[src/rtl/router_rr_param_if.sv]
// Port bundle for router_rr_param: flat per-port flit buses, handshakes and the drop counter.
// The router connects through the slave modport; the traffic source/sink uses master.
interface router_rr_param_if #(
    parameter int NPORTS = 4,
    parameter int DATA_W = 32,
    parameter int DROP_W = 16
);
    logic [NPORTS*DATA_W-1:0] in_data;
    logic [NPORTS-1:0]        in_valid;
    logic [NPORTS-1:0]        in_full;
    logic [NPORTS*DATA_W-1:0] out_data;
    logic [NPORTS-1:0]        out_valid;
    logic [NPORTS-1:0]        out_full;
    logic [DROP_W-1:0]        drop_cnt;

    modport master (
        output in_data, in_valid, out_full,
        input  in_full, out_data, out_valid, drop_cnt
    );

    modport slave (
        input  in_data, in_valid, out_full,
        output in_full, out_data, out_valid, drop_cnt
    );
endinterface

[src/rtl/router_rr_param.sv]
// N-port input-buffered mesh router: per-input FIFO, table routing on the head flit,
// per-output round-robin arbitration with downstream backpressure, and an unroutable-flit counter.

module router_rr_fifo #(
    parameter int DATA_W = 32,
    parameter int DEPTH  = 8
) (
    input  logic              clk,
    input  logic              rst_n,
    input  logic              push_i,
    input  logic [DATA_W-1:0] data_i,
    input  logic              pop_i,
    output logic [DATA_W-1:0] head_o,
    output logic              empty_o,
    output logic              full_o
);
    localparam int PTR_W = $clog2(DEPTH);

    logic [DATA_W-1:0] mem_q [DEPTH];
    logic [PTR_W-1:0]  wr_q, wr_d, rd_q, rd_d;
    logic [PTR_W:0]    cnt_q, cnt_d;
    logic              do_push, do_pop;

    assign full_o  = (cnt_q == (PTR_W+1)'(DEPTH));
    assign empty_o = (cnt_q == '0);
    // Full is judged on the registered count, so a pop never opens room for a same-cycle push.
    assign do_push = push_i && !full_o;
    assign do_pop  = pop_i && !empty_o;
    assign head_o  = mem_q[rd_q];

    always_comb begin
        wr_d  = wr_q;
        rd_d  = rd_q;
        cnt_d = cnt_q;
        if (do_push) wr_d = wr_q + PTR_W'(1);
        if (do_pop)  rd_d = rd_q + PTR_W'(1);
        case ({do_push, do_pop})
            2'b10:   cnt_d = cnt_q + (PTR_W+1)'(1);
            2'b01:   cnt_d = cnt_q - (PTR_W+1)'(1);
            default: cnt_d = cnt_q;
        endcase
    end

    always_ff @(posedge clk) begin
        if (!rst_n) begin
            wr_q  <= '0;
            rd_q  <= '0;
            cnt_q <= '0;
        end else begin
            wr_q  <= wr_d;
            rd_q  <= rd_d;
            cnt_q <= cnt_d;
        end
    end

    always_ff @(posedge clk) begin
        if (do_push) mem_q[wr_q] <= data_i;
    end
endmodule

module router_rr_param #(
    parameter int NPORTS = 4,
    parameter int DATA_W = 32,
    parameter int ADDR_W = 3,
    parameter int DEPTH  = 8,
    parameter int PORT_W = 3,
    parameter logic [(2**ADDR_W)*PORT_W-1:0] ROUTE_TABLE = '0,
    parameter int DROP_W = 16
) (
    input  logic               clk,
    input  logic               rst_n,
    router_rr_param_if.slave   bus
);
    localparam int IDX_W  = $clog2(NPORTS);
    localparam int NCNT_W = $clog2(NPORTS + 1);
    localparam int SUM_W  = DROP_W + NCNT_W;

    logic [NPORTS-1:0][DATA_W-1:0] in_data, head;
    logic [NPORTS-1:0][DATA_W-1:0] out_data_q, out_data_d;
    logic [NPORTS-1:0]             out_valid_q, out_valid_d;
    logic [NPORTS-1:0]             empty, full, pop, drop;
    logic [NPORTS-1:0][PORT_W-1:0] req_port;
    logic [NPORTS-1:0][NPORTS-1:0] gnt;
    logic [NPORTS-1:0][IDX_W-1:0]  ptr_q, ptr_d;
    logic [DROP_W-1:0]             drop_cnt_q, drop_cnt_d;
    logic [NCNT_W-1:0]             ndrop;
    logic [SUM_W-1:0]              drop_sum;
    int                            scan;

    assign in_data       = bus.in_data;
    assign bus.in_full   = full;
    assign bus.out_data  = out_data_q;
    assign bus.out_valid = out_valid_q;
    assign bus.drop_cnt  = drop_cnt_q;

    for (genvar p = 0; p < NPORTS; p++) begin : g_in
        router_rr_fifo #(
            .DATA_W (DATA_W),
            .DEPTH  (DEPTH)
        ) u_fifo (
            .clk     (clk),
            .rst_n   (rst_n),
            .push_i  (bus.in_valid[p]),
            .data_i  (in_data[p]),
            .pop_i   (pop[p]),
            .head_o  (head[p]),
            .empty_o (empty[p]),
            .full_o  (full[p])
        );

        assign req_port[p] = ROUTE_TABLE[int'(head[p][ADDR_W-1:0])*PORT_W +: PORT_W];
        // Unroutable heads leave immediately without competing for any output.
        assign drop[p]     = !empty[p] && (int'(req_port[p]) >= NPORTS);
    end

    // Each output scans its requesters starting at its own pointer, wrapping at NPORTS.
    always_comb begin
        gnt         = '0;
        ptr_d       = ptr_q;
        out_valid_d = '0;
        out_data_d  = '0;
        scan        = 0;
        for (int o = 0; o < NPORTS; o++) begin
            if (!bus.out_full[o]) begin
                for (int k = 0; k < NPORTS; k++) begin
                    scan = int'(ptr_q[o]) + k;
                    if (scan >= NPORTS) scan = scan - NPORTS;
                    if (!out_valid_d[o] && !empty[scan] && int'(req_port[scan]) == o) begin
                        out_valid_d[o] = 1'b1;
                        out_data_d[o]  = head[scan];
                        gnt[o][scan]   = 1'b1;
                        ptr_d[o]       = (scan == NPORTS - 1) ? '0 : IDX_W'(scan + 1);
                    end
                end
            end
        end
    end

    always_comb begin
        pop = drop;
        for (int o = 0; o < NPORTS; o++) pop = pop | gnt[o];
    end

    always_comb begin
        ndrop = '0;
        for (int i = 0; i < NPORTS; i++) ndrop = ndrop + NCNT_W'(drop[i]);
        drop_sum   = SUM_W'(drop_cnt_q) + SUM_W'(ndrop);
        drop_cnt_d = (|drop_sum[SUM_W-1:DROP_W]) ? '1 : drop_sum[DROP_W-1:0];
    end

    always_ff @(posedge clk) begin
        if (!rst_n) begin
            ptr_q       <= '0;
            out_valid_q <= '0;
            out_data_q  <= '0;
            drop_cnt_q  <= '0;
        end else begin
            ptr_q       <= ptr_d;
            out_valid_q <= out_valid_d;
            out_data_q  <= out_data_d;
            drop_cnt_q  <= drop_cnt_d;
        end
    end
endmodule

[src/flat_wrapper.sv]
// flat-port wrapper written by rule: the top's interface ports become plain ports
module router_rr_param_flat 
#(
    parameter int NPORTS = 4,
    parameter int DATA_W = 32,
    parameter int ADDR_W = 3,
    parameter int DEPTH  = 8,
    parameter int PORT_W = 3,
    parameter logic [(2**ADDR_W)*PORT_W-1:0] ROUTE_TABLE = '0,
    parameter int DROP_W = 16
)
  (clk, rst_n, bus_in_data, bus_in_valid, bus_out_full, bus_in_full, bus_out_data, bus_out_valid, bus_drop_cnt);
  router_rr_param_if #(.NPORTS(NPORTS), .DATA_W(DATA_W), .DROP_W(DROP_W)) bus_i ();
  input  logic clk;
  input  logic rst_n;
  input wire logic [$bits(bus_i.in_data)-1:0] bus_in_data;
  input wire logic [$bits(bus_i.in_valid)-1:0] bus_in_valid;
  input wire logic [$bits(bus_i.out_full)-1:0] bus_out_full;
  output wire logic [$bits(bus_i.in_full)-1:0] bus_in_full;
  output wire logic [$bits(bus_i.out_data)-1:0] bus_out_data;
  output wire logic [$bits(bus_i.out_valid)-1:0] bus_out_valid;
  output wire logic [$bits(bus_i.drop_cnt)-1:0] bus_drop_cnt;
  assign bus_i.in_data = bus_in_data;
  assign bus_i.in_valid = bus_in_valid;
  assign bus_i.out_full = bus_out_full;
  assign bus_in_full = bus_i.in_full;
  assign bus_out_data = bus_i.out_data;
  assign bus_out_valid = bus_i.out_valid;
  assign bus_drop_cnt = bus_i.drop_cnt;
  router_rr_param #(.NPORTS(NPORTS), .DATA_W(DATA_W), .ADDR_W(ADDR_W), .DEPTH(DEPTH), .PORT_W(PORT_W), .ROUTE_TABLE(ROUTE_TABLE), .DROP_W(DROP_W)) u_core (.clk(clk), .rst_n(rst_n), .bus(bus_i));
endmodule
[config.mk]
export PLATFORM = ihp-sg13g2
export DESIGN_NAME = router_rr_param_flat
export DESIGN_NICKNAME = d
export VERILOG_FILES = /design/src/rtl/router_rr_param_if.sv /design/src/rtl/router_rr_param.sv /design/src/flat_wrapper.sv
export SDC_FILE = /design/constraint.sdc
export NUM_CORES = 1
export LEC_CHECK = 0
export BUFFER_PORTS_ARGS = -buffer_cell sg13g2_buf_2
export CAP_MARGIN = 20
export CELL_PAD_IN_SITES_DETAIL_PLACEMENT = 1
export CELL_PAD_IN_SITES_GLOBAL_PLACEMENT = 2
export CORE_ASPECT_RATIO = 0.7
export CORE_MARGIN = 20
export CORE_UTILIZATION = 47
export CTS_BUF_LIST = sg13g2_buf_16
export DETAILED_ROUTE_END_ITERATION = 10
export GPL_TIMING_DRIVEN = 0
export MAX_ROUTING_LAYER = Metal4
export PLACE_DENSITY = 0.87
export RECOVER_POWER = 50
export SYNTH_ARGS = -nofsm -noshare
export SYNTH_HDL_FRONTEND = slang
export SYNTH_SLANG_ARGS = --single-unit
[constraint.sdc]
create_clock -name clk -period 1.8 [get_ports clk]
set_input_delay 0.27 -clock clk [delete_from_list [all_inputs] [get_ports clk]]
set_output_delay 0.27 -clock clk [all_outputs]
set_load 0.01 [all_outputs]
# After elaboration in Yosys (flattened, before gate mapping)
# Memories as Yosys holds them, arrays and structs flattened. A register that Yosys moved wholly into a read port is not among the register bits.
# Cells that the tools add are included.
# totals
regBits	196
latchBits	0
mem_bits_rw	1024
romBits	0
out_inout_bits	152
elab_cells	668
n_memories	4
# mem_list
name	depth	width	rd	rd_ports_with_merged_regs	write_ports	line_no	source
u_core.g_in[0].u_fifo.mem_q	8	32	1	1	1	router_rr_param.sv:19	logic [DATA_W-1:0] mem_q [DEPTH];
u_core.g_in[1].u_fifo.mem_q	8	32	1	1	1	router_rr_param.sv:19	
u_core.g_in[2].u_fifo.mem_q	8	32	1	1	1	router_rr_param.sv:19	
u_core.g_in[3].u_fifo.mem_q	8	32	1	1	1	router_rr_param.sv:19	
# classes
add_sub_neg	64
n_mul	4
n_div	0
n_lt_le_gt_ge	52
n_eq_ne	40
shift	4
mux	337
n_bitwise	21
reduce_logical	117
# ops
operator	count
32-bit two-way mux	80
32-bit binary-select mux with 2-bit select	16
32-bit by 3-bit equality test with 1-bit output (second input constant)	16
32-bit by 1-bit >= comparator with 1-bit output (second input constant)	16
32-bit by 4-bit < comparator with 1-bit output (second input constant)	16
32-bit by 4-bit >= comparator with 1-bit output (second input constant)	12
32-bit by 4-bit subtractor with 32-bit output (second input constant)	12
4-bit two-way mux	32
24-bit by 32-bit variable part select with 3-bit output (first input constant)	4
3-bit two-way mux	40
3-bit binary-select mux with 2-bit select	16
1-bit two-way mux	84
2-bit two-way mux	32
4-bit bitwise OR	16
1-bit logical AND	56
1-bit zero test	36
2-bit adder (second input constant)	16
1-bit binary-select mux with 2-bit select	16
1-bit demux with 2-bit select	16
4-bit one-hot mux with 2 select lines	4
2-bit by 2-bit adder with 3-bit output (second input constant)	8
3-bit by 1-bit adder with 3-bit output (second input constant)	8
3-bit equality test (second input constant)	8
3-bit by 2-bit multiplier with 5-bit output (second input constant)	4
other kinds (22)	75

# Depth between registers and ports, before layout
# logic_depth
word_depth	32
depth_mapped	11
ltp_nobuf	7

# Modules after synthesis
# From an unflattened synthesis, not the netlist that was laid out.
# hier_totals
cells_unflattened	3751
area_unflattened_um2	99813.6
# by_module_without_submodules
module	n_inst	cells_per_inst	area_per_inst_um2
router_rr_fifo	4	772	22436.9
router_rr_param	1	663	10066.1

# Worst setup path before layout
# OpenSTA, ideal clock, no wires.
# synth_timing
path_kind	reg2reg
from	reg u_core.g_in[1].u_fifo.cnt_q[0]
to	reg u_core.out_data_q, in the netlist u_core.bus.out_data[12]
setup_time_ns	0.125
arrival_ns	1.330
required_ns	1.675
slack_ns	0.345
path_stages_with_launch	12
n_path_buf	5
period_less_slack_ns	1.455
path_cell_list	dfrbpq_1 -> buf_16 -> or4_1 -> buf_4 -> o21ai_1 -> a21oi_2 -> o21ai_1 -> buf_8 -> buf_16 -> buf_16 -> nand3_1 -> a21oi_2
# synth_via
elab_chain_cells	22
word_cells_on_any_way	37
classes_between	mux (22); reduce/logical (15)
# synth_rtl
element	line_no	source
start: declaration	router_rr_param.sv:21	logic [PTR_W:0] cnt_q, cnt_d;
start signal: assignment	router_rr_param.sv:52	cnt_q <= cnt_d;
4-bit zero test *	router_rr_param.sv:25	assign empty_o = (cnt_q == '0);
1-bit binary-select mux with 2-bit select	router_rr_param.sv:128	if (!out_valid_d[o] && !empty[scan] && int'(req_port[scan]) == o) begin
1-bit two-way mux (not written as such) (2 in series)	router_rr_param.sv:128	
1-bit zero test	router_rr_param.sv:128	
1-bit logical AND	router_rr_param.sv:128	
1-bit two-way mux	router_rr_param.sv:128	
1-bit two-way mux	router_rr_param.sv:124	if (!bus.out_full[o]) begin
1-bit zero test	router_rr_param.sv:128	
[3 not listed]	-	
1-bit two-way mux	router_rr_param.sv:124	
1-bit zero test	router_rr_param.sv:128	
1-bit logical AND (2 in series)	router_rr_param.sv:128	
1-bit two-way mux	router_rr_param.sv:128	
1-bit two-way mux	router_rr_param.sv:124	
1-bit zero test	router_rr_param.sv:128	
1-bit logical AND (2 in series)	router_rr_param.sv:128	
32-bit two-way mux *	router_rr_param.sv:128	
end signal: assignment	router_rr_param.sv:160	out_data_q <= out_data_d;
end: declaration	router_rr_param.sv:79	logic [NPORTS-1:0][DATA_W-1:0] out_data_q, out_data_d;
# Every way passes the cells marked *; elsewhere a longest branch is shown, timed or not. The select of a mux whose other input is x is not followed.
# A chain may end at the register's enable or synchronous reset.

# Final worst setup path
# layout_timing
from	reg u_core.g_in[2].u_fifo.cnt_q[0]
to	reg u_core.out_data_q, in the netlist u_core.bus.out_data[12]
# layout_via
elab_chain_cells	22
word_cells_on_any_way	37
classes_between	mux (22); reduce/logical (15)
# layout_rtl
element	line_no
start: declaration	router_rr_param.sv:21
start signal: assignment	router_rr_param.sv:52
4-bit zero test *	router_rr_param.sv:25
1-bit binary-select mux with 2-bit select	router_rr_param.sv:128
1-bit two-way mux (not written as such) (2 in series)	router_rr_param.sv:128
1-bit zero test	router_rr_param.sv:128
1-bit logical AND	router_rr_param.sv:128
1-bit two-way mux	router_rr_param.sv:128
1-bit two-way mux	router_rr_param.sv:124
1-bit zero test	router_rr_param.sv:128
[3 not listed]	-
1-bit two-way mux	router_rr_param.sv:124
1-bit zero test	router_rr_param.sv:128
1-bit logical AND (2 in series)	router_rr_param.sv:128
1-bit two-way mux	router_rr_param.sv:128
1-bit two-way mux	router_rr_param.sv:124
1-bit zero test	router_rr_param.sv:128
1-bit logical AND (2 in series)	router_rr_param.sv:128
32-bit two-way mux *	router_rr_param.sv:128
# Marks and branches as above.

==> run_results.csv <==
group,metric,value,unit
sta,drv_fanout,1,
placement,portBuffers,42,
final_layout,final-instance-count-excl-fill,5332,
synthesis,yosysWarnings,1,
sta,fin_crit,1.84,ns
die,rows,99,
synthesis,synth_mux_area_share,32.2,%
hold_path,min_path_type,"in2reg",
sta,finalHoldViolCount,0,
grt,antenna_found_initial,8,
cts,numCtsBuffers,188,
sta,clock.fmax,544,MHz
final_layout,finalNetCount,5457,
status,status,"complete, but fails checks",
power,irDropWorstVdd,12.8,mV
placement,gp_congestion,0.608,
worst_setup_path,cp_max_fo,8,
sta,timing.hold.ws,0.135,ns
placement,dp_cells,5055,
synthesis,synthCells,3577,
final_layout,syn2layout_area_growth,23.9,%
synthesis,synth_comb_area_leader,"multiplexers",
drt,ant_nets,0,
power,powerDensity,720,mW/mm2
die,die_area,0.241,mm2
die,start_util,47.4,%
cts,clk_latency,0.44,ns
worst_setup_path,path_class,"reg2reg",
synthesis,synth_simple_gate_area_share,2.39,%
grt,grt_max_degree,17,
cts,htreeDepth,5,
placement,place_worst_setup_slack,-1.29,ns
die,tapCellCount,0,
final_layout,fillers,11100,
synthesis,ys_types,36,
sta,period_share,102,%
synthesis,synth-xor-area-share,0.547,%
sta,fin_worst_skew,0.0275,ns
worst_setup_path,required,2.09,ns
cts,clock-sinks,1111,
die,core_area,0.202,mm2
drt,via_per_inst,5.92,
run,maxCapViolCount,0,
drt,dr_total_vias,31600,
die,die_height,417,um
die,die_w,579,um
grt,top_usage_layer,"Metal2",
die,io_pins,290,
grt,grt_pass1_vias,35200,
sta,grt_setup_unrepaired,"yes",
drt,drt_wl_total,213,mm
final_layout,finish.utilization,58.7,%
sta,slew_viol_final,0,
cts,cts_root_buffer,"buf_16",
placement,dp_hpwl,164,mm
sta,setup_viol,15,
worst_setup_path,cp-end-kind,"flop",
drt,drt_iter0_markers,1194,
cts,tritoncts,"built",
grt,grt_overflow,0,
synthesis,synth-compound-area-share,2.26,%
power,total_power,85.2,mW
grt,grt_use_metal3,19.5,%
grt,grt_use_metal4,0.518,%
synthesis,avgSynthCellArea,26.7,um2
sta,relSlewSlack,83.8,%
synthesis,seq_area_frac_synth,57.0,%
synthesis,netlist_area,0.0955,mm2
worst_setup_path,timing.critical_path.arrival,2.13,ns
status,violations,"max-fanout violations, negative setup slack",
sta,layout_setup_ws,-0.0389,ns
drt,wire_per_inst,40.0,um
drt,dr.pass1.iters,5,
drt,drcViolationCount,0,
grt,grt_pass1_wl,302,mm
final_layout,drive_gt1_share,13.8,%
worst_setup_path,cp-start-kind,"flop",
power,leakagePower,5700,nW
grt,grtUsageTotal,15.3,%
synthesis,synth_seq_cells,1111,
cts,clk_pin_slew_worst_paths,0.03,ns
sta,tightest_slew,0.406,ns
cts,clockBufferDepth,4,
grt,use_metal2,24.8,%
[where the power goes]
group,switching (mW),internal [mW],total (mW)
registers,1.95,40.9,42.8
clock network,7.87,16.1,24.0
logic,8.35,10.0,18.4
[sequential cells by signal, summed over array words and instances, names as in the netlist, named ones only]
register	flops
u_core.g_in.u_fifo.mem_q	1024
u_core.bus.out_data	32
u_core.g_in.u_fifo.cnt_q	16
u_core.g_in.u_fifo.rd_q	12
u_core.g_in.u_fifo.wr_q	12
u_core.ptr_q	2
u_core.bus.out_valid	1
[final cells by class]
class	instances	area (um2)	share of cell area, %
sequential	1111	54400	46.0
multi-input combinational	1907	36000	30.4
clock buffer	199	9030	7.63
tie	1226	8900	7.52
buffer	529	5450	4.61
timing repair buffer	335	4400	3.72
inverter	21	114	0.0966
antenna	3	16.3	0.0138
clock inverter	1	5.44	0.00460
[worst paths after layout]
kind | cells past startpoint | slack [ns] | start | end
min | 2 | 0.14 | bus_in_data[48] | u_core.g_in[1].u_fifo.mem_q[1][16]
max reg2reg | 14 | -0.04 | u_core.g_in[2].u_fifo.cnt_q[0] | u_core.bus.out_data[12]
max | 14 | -0.04 | u_core.g_in[2].u_fifo.cnt_q[0] | u_core.bus.out_data[12]
min reg2reg | 1 | 0.31 | u_core.g_in[1].u_fifo.mem_q[5][24] | u_core.g_in[1].u_fifo.mem_q[5][24]
[cell usage after synthesis]
library cell / n / area [um2]
nand4_1: 7 / 76.2
a22oi_1: 37 / 401
nand3_1: 35 / 318
buf_16: 3 / 136
or4_1: 5 / 72.6
tiehi: 1 / 7.26
xor2_1: 14 / 203
nor4_2: 5 / 109
buf_2: 119 / 1080
or2_1: 6 / 54.4
buf_1: 304 / 2210
nand2b_1: 12 / 109
a21oi_2: 2 / 29.0
nand2_2: 2 / 21.8
buf_8: 26 / 613
and2_1: 9 / 81.6
or3_1: 1 / 12.7
mux2_1: 1154 / 20900
o21ai_1: 52 / 472
mux4_1: 257 / 9790
a221oi_1: 40 / 581
nor4_1: 7 / 76.2
buf_4: 84 / 1220
nor2b_1: 32 / 290
xnor2_1: 22 / 319
inv_1: 21 / 114
nand2_1: 39 / 283
nor3_1: 10 / 90.7
a21oi_1: 63 / 572
nand3b_1: 3 / 38.1
a21o_1: 8 / 102
dfrbpq_1: 1111 / 54400
nor2_1: 79 / 573
nor2_2: 2 / 21.8
tielo: 1 / 7.26
and3_1: 4 / 50.8
[routing by layer]
layer   routed length (um)  share of wire, %  vias to the layer above
Metal1                   -                 -                    16300
Metal2              106000                50                    14800
Metal3              102000                48                      442
Metal4                4670               2.2                        0
Metal5                   0                 0                        -
[cell usage in the layout (no fill, tap or decap), drive strengths merged]
cell | synthesis | routed
nand4 | 7 | 7
mux4 | 257 | 257
xnor2 | 22 | 22
tielo | 1 | 115
and2 | 9 | 9
nor3 | 10 | 10
nand2 | 41 | 41
or3 | 1 | 1
buf | 536 | 1035
nand3b | 3 | 3
nand3 | 35 | 35
nor4 | 12 | 12
or2 | 6 | 6
nand2b | 12 | 12
nor2b | 32 | 32
o21ai | 52 | 52
mux2 | 1154 | 1154
or4 | 5 | 5
dlygate4sd3 | 0 | 28
a22oi | 37 | 37
inv | 21 | 22
dfrbpq | 1111 | 1111
antennanp | 0 | 3
tiehi | 1 | 1111
xor2 | 14 | 14
a21oi | 65 | 65
nor2 | 81 | 81
a221oi | 40 | 40
and3 | 4 | 4
a21o | 8 | 8
[metrics by stage]
| step | setup TNS (ns) | instance area [um2] |
|---|---|---|
| 3_3_place_gp | -5.66 | 105000 |
| 3_5_place_dp | -151.06 | 106000 |
| 6_report | -0.229 | 118000 |
| 4_1_cts | -2.68 | 117000 |
| 2_1_floorplan | 0 | 104000 |
| 5_1_grt | -4.89 | 118000 |
[cell families (layout without fill, tap and decap cells)]
family | count (synthesis) | in the layout
other cells | 2 | 1229
compound gates | 202 | 202
xor+xnor | 36 | 36
buf+inv | 557 | 1085
simple gates | 258 | 258
mux | 1411 | 1411
flops | 1111 | 1111
[worst max-delay path: stages (launching register included)]
cell and delay [ns]:
dfrbpq_2 0.19, buf_8 0.08, or4_1 0.22, buf_8 0.09, o21ai_1 0.14, buf_2 0.12, a21oi_2 0.06, o21ai_1 0.19
buf_8 0.14, buf_16 0.08, buf_16 0.07, buf_16 0.07, buf_8 0.06, nand3_1 0.10, a21oi_2 0.07
[timing repair]
action                                  CTS  global route
pin swaps                                21            40
endpoints found under the hold margin     1           148
hold buffers                              1            27
setup buffers                            27            29
gates resized for setup                 300           186
endpoints found under the setup margin  676           618
Power figures use the tool's default switching activity.
